File: src/rtl/cam_match_encoder.sv
// CAM match encoder: captures a match vector, reports matches lowest-first.
// Optional MATCH_COUNT_EN adds a registered pending-match count on count_o.
module cam_match_encoder #(
  parameter int ADDR_WIDTH = 5,
  parameter int DEPTH      = (1 << ADDR_WIDTH)
) (
  input  logic                  clk_i,
  input  logic                  reset_i,
  input  logic                  search_i,
  input  logic [DEPTH-1:0]      match_lines_i,
  input  logic                  next_i,
  output logic                  valid_o,
  output logic                  found_o,
  output logic [ADDR_WIDTH-1:0] address_o,
  output logic                  multi_o,
  output logic                  done_o
`ifdef MATCH_COUNT_EN
  ,
  output logic [ADDR_WIDTH:0]   count_o
`endif
);

  typedef enum logic {
    IDLE   = 1'b0,
    REPORT = 1'b1
  } state_e;

  state_e             state_q, state_d;
  logic [DEPTH-1:0]   pending_q, pending_d;
  logic               done_q, done_d;
  logic [DEPTH-1:0]   rest;
  logic               any_pend;
  logic               two_pend;
  logic [ADDR_WIDTH-1:0] enc;

  // Clearing the lowest set bit both advances and detects multi-hit.
  assign rest     = pending_q & (pending_q - DEPTH'(1));
  assign any_pend = |pending_q;
  assign two_pend = |rest;

  always_comb begin
    enc = '0;
    for (int i = DEPTH - 1; i >= 0; i--) begin
      if (pending_q[i]) enc = i[ADDR_WIDTH-1:0];
    end
  end

`ifdef MATCH_COUNT_EN
  logic [ADDR_WIDTH:0] count_q, count_d;

  function automatic logic [ADDR_WIDTH:0] popcnt(
    input logic [DEPTH-1:0] v
  );
    logic [ADDR_WIDTH:0] c;
    c = '0;
    for (int i = 0; i < DEPTH; i++) begin
      c = c + (ADDR_WIDTH+1)'(v[i]);
    end
    return c;
  endfunction
`endif

  always_comb begin
    state_d   = state_q;
    pending_d = pending_q;
    done_d    = 1'b0;
`ifdef MATCH_COUNT_EN
    count_d   = count_q;
`endif
    if (search_i) begin
      state_d   = REPORT;
      pending_d = match_lines_i;
`ifdef MATCH_COUNT_EN
      count_d   = popcnt(match_lines_i);
`endif
    end else begin
      unique case (state_q)
        IDLE: begin
          state_d = IDLE;
        end
        REPORT: begin
          if (!any_pend) begin
            state_d = IDLE;
            done_d  = 1'b1;
          end else if (next_i) begin
            pending_d = rest;
`ifdef MATCH_COUNT_EN
            count_d   = count_q - (ADDR_WIDTH+1)'(1);
`endif
            if (!two_pend) begin
              state_d = IDLE;
              done_d  = 1'b1;
            end
          end
        end
        default: state_d = IDLE;
      endcase
    end
  end

  always_ff @(posedge clk_i) begin
    if (reset_i) begin
      state_q   <= IDLE;
      pending_q <= '0;
      done_q    <= 1'b0;
`ifdef MATCH_COUNT_EN
      count_q   <= '0;
`endif
    end else begin
      state_q   <= state_d;
      pending_q <= pending_d;
      done_q    <= done_d;
`ifdef MATCH_COUNT_EN
      count_q   <= count_d;
`endif
    end
  end

  assign valid_o   = (state_q == REPORT);
  assign found_o   = valid_o & any_pend;
  assign address_o = enc;
  assign done_o    = done_q;

`ifdef MATCH_COUNT_EN
  assign multi_o = valid_o & (count_q >= (ADDR_WIDTH+1)'(2));
  assign count_o = valid_o ? count_q : '0;
`else
  assign multi_o = valid_o & two_pend;
`endif

endmodule

File: config.mk
export PLATFORM = asap7
export DESIGN_NAME = cam_match_encoder
export DESIGN_NICKNAME = d
export VERILOG_FILES = /design/src/rtl/cam_match_encoder.sv
export SDC_FILE = /design/constraint.sdc
export NUM_CORES = 1
export LEC_CHECK = 0
export BUFFER_PORTS_ARGS = -buffer_cell BUFx4_ASAP7_75t_R
export CAP_MARGIN = 20
export CORE_ASPECT_RATIO = 2
export CORE_MARGIN = 1
export CORE_UTILIZATION = 55
export CORNER = BC
export DETAILED_ROUTE_END_ITERATION = 8
export GPL_TIMING_DRIVEN = 1
export PLACE_DENSITY = 0.76
export SLEW_MARGIN = 20
export SYNTH_ARGS = -nofsm -noshare
export SYNTH_HDL_FRONTEND = slang
export SYNTH_SLANG_ARGS = --single-unit
File: constraint.sdc
# times in ps, capacitances in fF
create_clock -name clk_i -period 490 [get_ports clk_i]
set_input_delay 122.5 -clock clk_i [delete_from_list [all_inputs] [get_ports clk_i]]
set_output_delay 122.5 -clock clk_i [all_outputs]
set_load 1 [all_outputs]
Word-level counts from Yosys, hierarchy flattened
Index checks and enable logic that the tools add are counted.
{"block": "classes", "addsub": 1, "n_mul": 0, "div_mod_pow": 0, "n_lt_le_gt_ge": 0, "eq_ne": 0, "shift": 0, "muxes": 44, "n_bitwise": 4, "n_reduce_logical": 7}
{"cell": "2-to-1 mux 5 bit", "n": 32}
{"cell": "2-to-1 mux 32 bit", "n": 4}
{"cell": "OR reduction 32 bit", "n": 2}
{"cell": "bitwise AND 32 bit", "n": 1}
{"cell": "subtractor 32 x 1 -> 32 bit (second input constant)", "n": 1}
{"cell": "2-to-1 mux 1 bit", "n": 7}
{"cell": "nonzero test 2 bit", "n": 3}
{"cell": "AND reduction 3 bit", "n": 1}
{"cell": "OR reduction 3 bit", "n": 1}
{"cell": "bitwise AND 1 bit", "n": 2}
{"cell": "case mux 1 bit (2 select lines)", "n": 1}
{"cell": "NOT 1 bit", "n": 1}
{"block": "word_totals", "regBits": 34, "latch_bits": 0, "mem_bits_rw": 0, "mem_bits_ro": 0, "inputBits": 36, "word_cells": 59, "mem_count": 0}

Longest topological paths before layout
Gate-level depths: netlist (run 1).
{"block": "depth", "depth_word": 32, "ltp_mapped": 9}

Worst setup path after synthesis (run 1)
No wires, ideal clock.
{"block": "synth_path", "path_kind": "register -> output", "from": "reg pending_q[14]", "to": "out multi_o", "arrival_time_ps": 224.9, "required_ps": 367.5, "slack_ps": 142.6, "path_stages_with_launch": 9, "cell_sequence": "DFFHQNx1 -> BUFx6f -> AND4x2 -> AND5x2 -> AND3x2 -> AO22x1 -> AND5x2 -> AND4x2 -> NOR2x1"}
{"block": "synth_via", "elab_chain_len": 4}
{"element": "from (decl)", "line": "29", "source": "logic [DEPTH-1:0] pending_q, pending_d;"}
{"element": "from (signal assigned)", "line": "111", "source": "pending_q <= pending_d;"}
{"element": "subtractor 32 x 1 -> 32 bit", "line": "37", "source": "assign rest = pending_q & (pending_q - DEPTH'(1));"}
{"element": "bitwise AND 32 bit (*)", "line": "37"}
{"element": "OR reduction 32 bit (*)", "line": "39", "source": "assign two_pend = |rest;"}
{"element": "bitwise AND 1 bit (*)", "line": "128", "source": "assign multi_o = valid_o & two_pend;"}
{"element": "to (decl)", "line": "15", "source": "output logic multi_o,"}
Mark *: on every way between the ends. The rest lies on a longest branch, timed or not.

Final worst setup path (run 1)
{"block": "layout_path", "from": "reg pending_q[12]", "to": "out multi_o"}
Same word-level chain as after synthesis.

==> results of run 1 <==
[cells in the mapped netlist]
| library cell | instances |
|---|---|
| AND2x2 | 20 |
| AND2x6 | 1 |
| AND3x1 | 27 |
| AND3x2 | 4 |
| AND3x4 | 1 |
| AND4x1 | 9 |
| AND4x2 | 7 |
| AND5x1 | 3 |
| AND5x2 | 3 |
| AO21x1 | 38 |
| AO22x1 | 2 |
| AO32x1 | 4 |
| AOI211x1 | 5 |
| AOI21x1 | 22 |
| BUFx2 | 8 |
| BUFx3 | 4 |
| BUFx4f | 5 |
| BUFx6f | 15 |
| DFFHQNx1 | 34 |
| INVx1 | 22 |
| INVx2 | 1 |
| MAJx2 | 2 |
| NAND2x1 | 28 |
| NOR2x1 | 3 |
| NOR3x1 | 2 |
| OA211x2 | 15 |
| OA21x2 | 6 |
| OA222x2 | 1 |
| OA22x2 | 1 |
| OAI21x1 | 7 |
| OR2x2 | 1 |
| OR3x1 | 13 |
[metrics by stage]
step / hold WS (ps) / power (W) / cells
floorplan: 52.8 / 0.000207 / 314
global placement: 55.6 / 0.000220 / 412
detailed placement: 56.4 / 0.000221 / 412
CTS: 56.9 / 0.000299 / 420
global route: 59.4 / 0.000307 / 420
finish: 56.7 / 0.000299 / 420
[metal layers]
| metal | vias up | GRT usage (%) | routed length [microns] |
|---|---|---|---|
| M7 | - | 0 | 0 |
| M6 | 0 | 0 | 0 |
| M5 | 0 | 4.67 | 46 |
| M4 | 43 | 2.18 | 41 |
| M3 | 123 | 22.6 | 479 |
| M2 | 1562 | 15.5 | 225 |
| M1 | 1158 | - | - |
[cell families (layout without fill, tap and decap cells)]
| logic type | after synthesis | count (layout) | share of synthesized area [%] |
|---|---|---|---|
| adder cells (fa/ha/maj) | 2 | 2 | 0.690 |
| flip-flops | 34 | 34 | 26.1 |
| AND/OR/NAND/NOR | 122 | 122 | 31.9 |
| AO/OA/AOI/OAI | 101 | 101 | 28.9 |
| buffers and inverters | 55 | 75 | 12.4 |
[final timing paths]
| kind | slack [ps] | end | cells after the start |
|---|---|---|---|
| worst max-delay path | 55 | multi_o | 8 |
| worst min-delay path | 57 | pending_q[7] | 2 |
| worst max register to register | 182 | pending_q[4] | 8 |
| worst min register to register | 57 | pending_q[7] | 2 |
[placed cells by master, fill, tap and decap left out]
master / n
OA21x2: 6
AND5x1: 3
BUFx4: 49
OA222x2: 1
OR2x2: 1
AND4x1: 9
OR3x1: 13
AO32x1: 4
NOR2x1: 3
AOI21x1: 22
MAJx2: 2
AO21x1: 38
AND4x2: 7
INVx2: 1
OA22x2: 1
AND5x2: 3
AND3x2: 4
OAI21x1: 7
BUFx12: 1
DFFHQNx1: 34
OA211x2: 15
AO22x1: 2
AND2x2: 20
NAND2x1: 28
INVx1: 22
AND3x4: 1
AND3x1: 27
BUFx2: 1
BUFx4f: 1
AND2x6: 1
AOI211x1: 5
NOR3x1: 2
[layout make-up]
cell class	count	area, sq um
Clock buffer	8	0.933
Fill cell	410	25.5
Inverter	23	1.02
Multi-Input combinational cell	225	23.4
Sequential cell	34	9.91
Tap cell	86	2.51
Timing Repair Buffer	44	4.49
[worst max-delay path, delay by kind of cell (launching register included)]
kind | cells | cell delay (ps)
and+or+nand+nor | 6 | 171
DFF | 1 | 60
buffers and inverters | 1 | 21
AOI/OAI and AO/OA | 1 | 16
[power groups by stage]
stage / Combinational [W] / Clock, W / Sequential, W
after CTS: 0.0000924 / 0.0000816 / 0.000125
after floorplan: 0.0000879 / 0 / 0.000119
after detailed placement: 0.0000921 / 0 / 0.000128
final: 0.0000924 / 0.0000812 / 0.000125
after global routing: 0.0000961 / 0.0000852 / 0.000126
after global placement: 0.0000917 / 0 / 0.000128
[sequential cells by signal, indices dropped and copies added, names as in the netlist]
register	flops
done_o	1
valid_o	1
pending_q	32
==> impl_metrics.env, run 1 <==
export IMPL_status="completed"
export IMPL_hold_viol_final=0
export IMPL_wl_per_cell_microns=1.89
export IMPL_wl_microns=792
export IMPL_die_h_microns=13.8
export IMPL_diodes=0
export IMPL_cts_sinks=34
export IMPL_ant_nets=0
export IMPL_p_clk_share_pct=27.2
export IMPL_ys_types=32
export IMPL_pre_cts_ws_ps=102
export IMPL_cts_resized=0
export IMPL_p_int_w=0.000210
export IMPL_synth_area_leaders="DFFHQNx1 26%, AO21x1 8.7%, AOI21x1 6.8%, NAND2x1 6.4%, AND3x1 6.2%"
export IMPL_finalSetupTns_ps=0
export IMPL_switching_share_pct=29.7
export IMPL_crit_type="flip-flop to output port"
export IMPL_cp_cell_sequence="AND4x2 > AND5x2 > AND3x2 > AO21x1 > AND5x2 > AND4x2 > NOR2x1 > BUFx4"
export IMPL_timing_rr_start="pending_q[3]"
export IMPL_hp_class="flip-flop to flip-flop"
export IMPL_yosys_area_top_type="DFFHQNx1"
export IMPL_arrival_ps=313
export IMPL_syn_cell_area_sq_um=38.0
export IMPL_post_route_cell_area_sq_um=42.2
export IMPL_synth_cells=314
export IMPL_vias_per_cell=6.87
export IMPL_cts_tree="done"
export IMPL_drt_iter0_markers=60
export IMPL_fin_util_pct=62.4
export IMPL_critPathLaunch="pending_q[12]"
export IMPL_core_sq_um=67.7
export IMPL_gp_congestion=0.528
export IMPL_postCtsSetupRepairBufs=0
export IMPL_grt_max_degree=48
export IMPL_finClkSkew_ps=2.23
export IMPL_hold_start="pending_q[7]"
export IMPL_grt_total_usage_pct=9.44
export IMPL_clockBufferDepth=2
export IMPL_die_width_microns=7.88
export IMPL_synth_warnings=1
export IMPL_cap_violations=0
export IMPL_final_nets=369
export IMPL_placementRows=43
export IMPL_dp_final_hpwl_microns=617
export IMPL_fin_crit_sh_pct=88.8
export IMPL_syn_to_final_growth_pct=11.1
export IMPL_clk_pin_slew_ps=15
export IMPL_grt_pass1_wl_mm=1.28
export IMPL_cp_required_ps=368
export IMPL_ys_seq_elements=34
export IMPL_dr_pass1_iters=4
export IMPL_initial_core_util_pct=56.1
export IMPL_synth_top_area_share_pct=26.1
export IMPL_pwr_share_seq_pct=41.9
export IMPL_slowest_delay_ps=60
export IMPL_holdBufCountCts=0
export IMPL_rsz0062_at_grt="no"
export IMPL_cts_buffers=5
export IMPL_grt_overflow_total=0
export IMPL_vdd_drop_max_mv=4.63
export IMPL_drive_gt1_share_pct=34.4
export IMPL_cp_slowest_cell="DFFHQNx1"
export IMPL_worstPathMaxFanout=9
export IMPL_cts_root_buf="BUFx4"
export IMPL_die_area_sq_um=108
export IMPL_p_comb_share_pct=30.9
export IMPL_finalSetupViolCount=0
export IMPL_worst_pin_slew_ps=110
export IMPL_yosysSeqAreaShare_pct=26.1
export IMPL_placed_area_sq_um=41.3
export IMPL_power_switching_w=0.0000888
export IMPL_dr_total_vias=2886
export IMPL_slew_headroom_pct=65.8
export IMPL_drv_slew=0
export IMPL_end_kind="output port"
export IMPL_avgSynthCellArea_sq_um=0.121
export IMPL_setup_ws_ps=54.8
export IMPL_synth_nets=350
export IMPL_timing_fmax_mhz=2300
export IMPL_htreeDepth=2
export IMPL_io_pins=45
export IMPL_startpoint_type="flip-flop"
export IMPL_insertion_delay_ps=41
export IMPL_leakage_nw=25.2
export IMPL_numPortBuffers=44
export IMPL_drc=0
export IMPL_post_route_min_period_ps=435
export IMPL_power_density_nw_per_um2=7080
export IMPL_grt_pass1_vias=2786
Note: power is estimated with default switching activity, not from simulation.
==> inputs of run 2 (changes only) <==
--- a/config.mk
+++ b/config.mk
@@ -13,7 +13,7 @@
 export CORNER = BC
 export DETAILED_ROUTE_END_ITERATION = 8
 export GPL_TIMING_DRIVEN = 1
-export PLACE_DENSITY = 0.76
+export PLACE_DENSITY = 0.91
 export SLEW_MARGIN = 20
 export SYNTH_ARGS = -nofsm -noshare
 export SYNTH_HDL_FRONTEND = slang
==> run 2 against run 1 <==
Setup slack gained 0.55 ps. Hold slack is essentially flat. Maximum frequency grew 0.13%. Largest power group unchanged.
==> impl_metrics.env, run 2 (synthesis gave the netlist of run 1 again) <==
export IMPL_status="completed"
export IMPL_die_h_microns=13.8
export IMPL_hold_depth=2
export IMPL_whs_ps=56.7
export IMPL_pre_cts_ws_ps=103
export IMPL_dr_pass1_iters=3
export IMPL_grt_pass1_vias=2839
export IMPL_r2r_cells=8
export IMPL_grt_pass1_wl_mm=1.25
export IMPL_cp_cell_sequence="AND4x2 > AND5x2 > AND3x2 > AO22x1 > AND5x2 > AND4x2 > NOR2x1 > BUFx4"
export IMPL_cp_slowest_cell="DFFHQNx1"
export IMPL_vias_per_cell=6.90
export IMPL_slowest_delay_ps=59
export IMPL_syn_to_final_growth_pct=11.1
export IMPL_grt_max_degree=48
export IMPL_cts_root_buf="BUFx4"
export IMPL_die_width_microns=7.88
export IMPL_final_nets=369
export IMPL_leakage_nw=25.2
export IMPL_cp_required_ps=368
export IMPL_hp_class="flip-flop to flip-flop"
export IMPL_drt_iter0_markers=43
export IMPL_placementRows=43
export IMPL_holdBufCountCts=0
export IMPL_drc=0
export IMPL_grt_overflow_total=0
export IMPL_finClkSkew_ps=2.27
export IMPL_largest_register_ffs=32
export IMPL_path_depth=8
export IMPL_slew_headroom_pct=68.3
export IMPL_dp_final_hpwl_microns=622
export IMPL_multi_input_area_sq_um=23.4
export IMPL_grtUsagem4_pct=1.98
export IMPL_startpoint_type="flip-flop"
export IMPL_grtUsagem3_pct=22.2
export IMPL_final_cell_mix="49 x BUFx4, 38 x AO21x1, 34 x DFFHQNx1"
export IMPL_dr_total_vias=2900
export IMPL_final_common_cell="BUFx4"
export IMPL_power_density_nw_per_um2=7060
export IMPL_diodes=0
export IMPL_drv_slew=0
export IMPL_vdd_drop_max_mv=4.64
export IMPL_initial_core_util_pct=56.1
export IMPL_insertion_delay_ps=41
export IMPL_critical_path_buf_inv_count=1
export IMPL_top_usage_layer="M3"
export IMPL_fin_util_pct=62.4
export IMPL_use_m2_pct=14.2
export IMPL_largest_register="pending_q"
export IMPL_cts_resized=0
export IMPL_numPortBuffers=44
export IMPL_drive_gt1_share_pct=34.4
export IMPL_crit_type="flip-flop to output port"
export IMPL_htreeDepth=2
export IMPL_worst_pin_slew_ps=101
export IMPL_finalSetupViolCount=0
export IMPL_fillCellCount=377
export IMPL_hold_viol_final=0
export IMPL_grt_total_usage_pct=9.14
export IMPL_cts_buffers=5
export IMPL_fin_crit_sh_pct=88.7
export IMPL_die_area_sq_um=108
export IMPL_wl_per_cell_microns=1.84
export IMPL_io_pins=45
export IMPL_crit_family="simple AND/OR/NAND/NOR gates"
export IMPL_end_kind="output port"
export IMPL_core_sq_um=67.7
export IMPL_gp_congestion=0.537
export IMPL_cts_sinks=34
export IMPL_post_route_min_period_ps=435
export IMPL_clockBufferDepth=2
export IMPL_seq_area_sq_um=9.91
export IMPL_postCtsSetupRepairBufs=0
export IMPL_ant_nets=0
export IMPL_rsz0062_at_grt="no"
export IMPL_arrival_ps=312
export IMPL_setup_ws_ps=55.3
export IMPL_cts_tree="done"
export IMPL_finalSetupTns_ps=0
export IMPL_wl_microns=774
export IMPL_timing_fmax_mhz=2300
export IMPL_clk_pin_slew_ps=16
export IMPL_cap_violations=0
export IMPL_worstPathMaxFanout=9
==> run 2: final timing paths <==
check                      end          start  slack, ps
setup reg to reg  pending_q[4]   pending_q[2]        182
hold / removal    pending_q[7]   pending_q[7]         57
hold reg to reg   pending_q[7]   pending_q[7]         57
setup / recovery       multi_o  pending_q[12]         55
==> run 2: worst register-to-register path, stage by stage, from the launching register on <==
cell	delay (ps)
DFFHQNx1	60
AND4x2	44
AND4x2	36
AND3x4	25
NOR3x1	43
AND3x1	37
AND3x1	19
OR3x1	23
AOI21x1	9
==> run 2: per-stage QoR <==
stage	std cells	cell area [sq um]	power (W)
finish	420	42.2	0.000298
global route	420	42.2	0.000306
CTS	420	42.2	0.000299
detailed placement	412	41.3	0.000221
global placement	412	41.3	0.000220
floorplan	314	38.0	0.000207
==> run 2: area by class of cell <==
type | instances | area share [%]
sequential | 34 | 23.5
inverter | 23 | 2.42
multi-input combinational | 225 | 55.3
tap | 86 | 5.94
clock buffer | 8 | 2.21
timing repair buffer | 44 | 10.6
==> run 2: routing by layer <==
layer | wire length (microns) | up-vias
M3 | 466 | 158
M1 | - | 1158
M4 | 47 | 43
M6 | 0 | 0
M2 | 204 | 1541
M7 | 0 | -
M5 | 55 | 0
==> run 2: power breakdown <==
part | leakage (nW) | switching [W] | internal (W)
clock network | 0.739 | 0.0000351 | 0.0000456
registers | 5.49 | 0.0000143 | 0.000111
logic | 19.0 | 0.0000390 | 0.0000535
==> inputs of run 3 (changes only) <==
--- a/config.mk
+++ b/config.mk
@@ -13,7 +13,8 @@
 export CORNER = BC
 export DETAILED_ROUTE_END_ITERATION = 8
 export GPL_TIMING_DRIVEN = 1
-export PLACE_DENSITY = 0.91
+export PLACE_DENSITY = 0.83
+export REMOVE_ABC_BUFFERS = 1
 export SLEW_MARGIN = 20
 export SYNTH_ARGS = -nofsm -noshare
 export SYNTH_HDL_FRONTEND = slang
==> run 3 against run 2 <==
Power up 0.28%. Sequential power about the same. Global-route usage down 0.14 points. Register-to-register slack better by 2 ps. Combinational power down 0.5%. Maximum frequency about the same. Clock power up 1%. Critical path depth unchanged. Clock-buffer cell count unchanged. Hold slack better by 1.7 ps. Critical path type unchanged. Critical endpoint unchanged. Largest cell class unchanged.
==> impl_metrics.env, run 3 (synthesis gave the netlist of run 1 again) <==
export IMPL_status="completed"
export IMPL_postCtsSetupRepairBufs=0
export IMPL_largest_register_ffs=32
export IMPL_power_density_nw_per_um2=7080
export IMPL_dp_cells=412
export IMPL_hold_viol_final=0
export IMPL_holdBufCountCts=0
export IMPL_cp_required_ps=368
export IMPL_die_width_microns=7.88
export IMPL_fin_util_pct=62.4
export IMPL_fin_crit_sh_pct=88.7
export IMPL_vdd_drop_max_mv=4.12
export IMPL_p_int_w=0.000210
export IMPL_htreeDepth=2
export IMPL_p_comb_share_pct=30.8
export IMPL_dr_total_vias=2876
export IMPL_critPathLaunch="pending_q[12]"
export IMPL_placementRows=43
export IMPL_crit_type="flip-flop to output port"
export IMPL_hp_class="flip-flop to flip-flop"
export IMPL_grt_overflow_total=0
export IMPL_grt_pass1_vias=2818
export IMPL_largest_register="pending_q"
export IMPL_cts_root_buf="BUFx4"
export IMPL_cts_resized=0
export IMPL_ant_nets=0
export IMPL_startpoint_type="flip-flop"
export IMPL_p_clk_share_pct=27.3
export IMPL_vias_per_cell=6.85
export IMPL_grt_total_usage_pct=9.00
export IMPL_worstPathMaxFanout=9
export IMPL_io_pins=45
export IMPL_drv_slew=0
export IMPL_timing_rr_start="pending_q[2]"
export IMPL_initial_core_util_pct=56.1
export IMPL_highest_layer="M5"
export IMPL_crit_path_end="multi_o"
export IMPL_cts_sinks=34
export IMPL_pwr_share_seq_pct=41.9
export IMPL_power_w=0.000299
export IMPL_timing_fmax_mhz=2300
export IMPL_wl_per_cell_microns=1.80
export IMPL_wl_microns=755
export IMPL_leakage_nw=25.2
export IMPL_drt_iter0_markers=63
export IMPL_numPortBuffers=44
export IMPL_grt_pass1_wl_mm=1.24
export IMPL_finalSetupViolCount=0
export IMPL_grt_max_degree=48
export IMPL_post_route_min_period_ps=435
export IMPL_arrival_ps=312
export IMPL_cts_tree="done"
export IMPL_routed_wl_m3_microns=459
export IMPL_drc=0
export IMPL_final_cell_mix="49 x BUFx4, 38 x AO21x1, 34 x DFFHQNx1"
export IMPL_worst_pin_slew_ps=106
export IMPL_core_sq_um=67.7
export IMPL_final_nets=369
export IMPL_power_switching_w=0.0000892
export IMPL_slew_headroom_pct=66.8
export IMPL_diodes=0
export IMPL_gp_congestion=0.537
export IMPL_cap_violations=0
export IMPL_rsz0062_at_grt="no"
export IMPL_switching_share_pct=29.8
export IMPL_finalSetupTns_ps=0
export IMPL_m4_length_microns=36
export IMPL_rr_endpoint="pending_q[11]"
export IMPL_layoutNonFillerInstCount=420
export IMPL_die_h_microns=13.8
export IMPL_dr_pass1_iters=2
export IMPL_clockBufferDepth=2
export IMPL_finClkSkew_ps=2.29
export IMPL_fillCellCount=393
export IMPL_r2r_cells=8
export IMPL_r2r_slack_ps=184
export IMPL_insertion_delay_ps=41
export IMPL_die_area_sq_um=108
export IMPL_cts_buffers=5
export IMPL_wl_m2_microns=221
export IMPL_dp_final_hpwl_microns=593
export IMPL_end_kind="output port"
export IMPL_drive_gt1_share_pct=34.4
export IMPL_clk_pin_slew_ps=16
export IMPL_final_common_cell="BUFx4"
export IMPL_syn_to_final_growth_pct=11.1
run 3: layout make-up:
cell class	count	area (sq um)	share of cell area [%]
inverters	23	1.02	2.42
well taps	86	2.51	5.94
clock buffers	8	0.933	2.21
flip-flops and latches	34	9.91	23.5
repair buffers	44	4.49	10.6
multi-input cells	225	23.4	55.3
run 3: worst min path at each step:
stage                        startpoint       endpoint  slack (ps)  depth (start not counted)
after floorplan            pending_q[7]   pending_q[7]          53                          2
after global placement     pending_q[7]   pending_q[7]          57                          2
after detailed placement  pending_q[11]  pending_q[11]          58                          2
after CTS                 pending_q[11]  pending_q[11]          58                          2
after global routing      pending_q[25]  pending_q[25]          60                          2
final                     pending_q[11]  pending_q[11]          58                          2
run 3: worst max-delay path: stages (launching register included):
cell	delay, ps
DFFHQNx1	60
AND4x2	41
AND5x2	40
AND3x2	26
AO22x1	19
AND5x2	28
AND4x2	26
NOR2x1	7
BUFx4	21
run 3: routing by layer:
layer / global-route usage, % / up-vias
M7: 0 / -
M6: 0 / 0
M5: 3.91 / 0
M4: 2.10 / 45
M3: 22.0 / 137
M2: 14.7 / 1536
M1: - / 1158
run 3: through the flow:
step / setup slack [ps] / hold slack (ps) / area (sq um)
after floorplan: 133 / 52.8 / 34.3
after global placement: 105 / 57.1 / 41.3
after detailed placement: 102 / 57.7 / 41.3
after CTS: 56.1 / 58.1 / 42.2
after global routing: 48.9 / 60.3 / 42.2
final: 55.3 / 58.4 / 42.2
run 3: power by group through the flow:
stage / sequential (W) / combinational (W) / clock, W
final: 0.000125 / 0.0000920 / 0.0000818
after detailed placement: 0.000129 / 0.0000918 / 0
after CTS: 0.000125 / 0.0000920 / 0.0000822
after floorplan: 0.000126 / 0.0000661 / 0
after global routing: 0.000126 / 0.0000956 / 0.0000851
after global placement: 0.000128 / 0.0000914 / 0
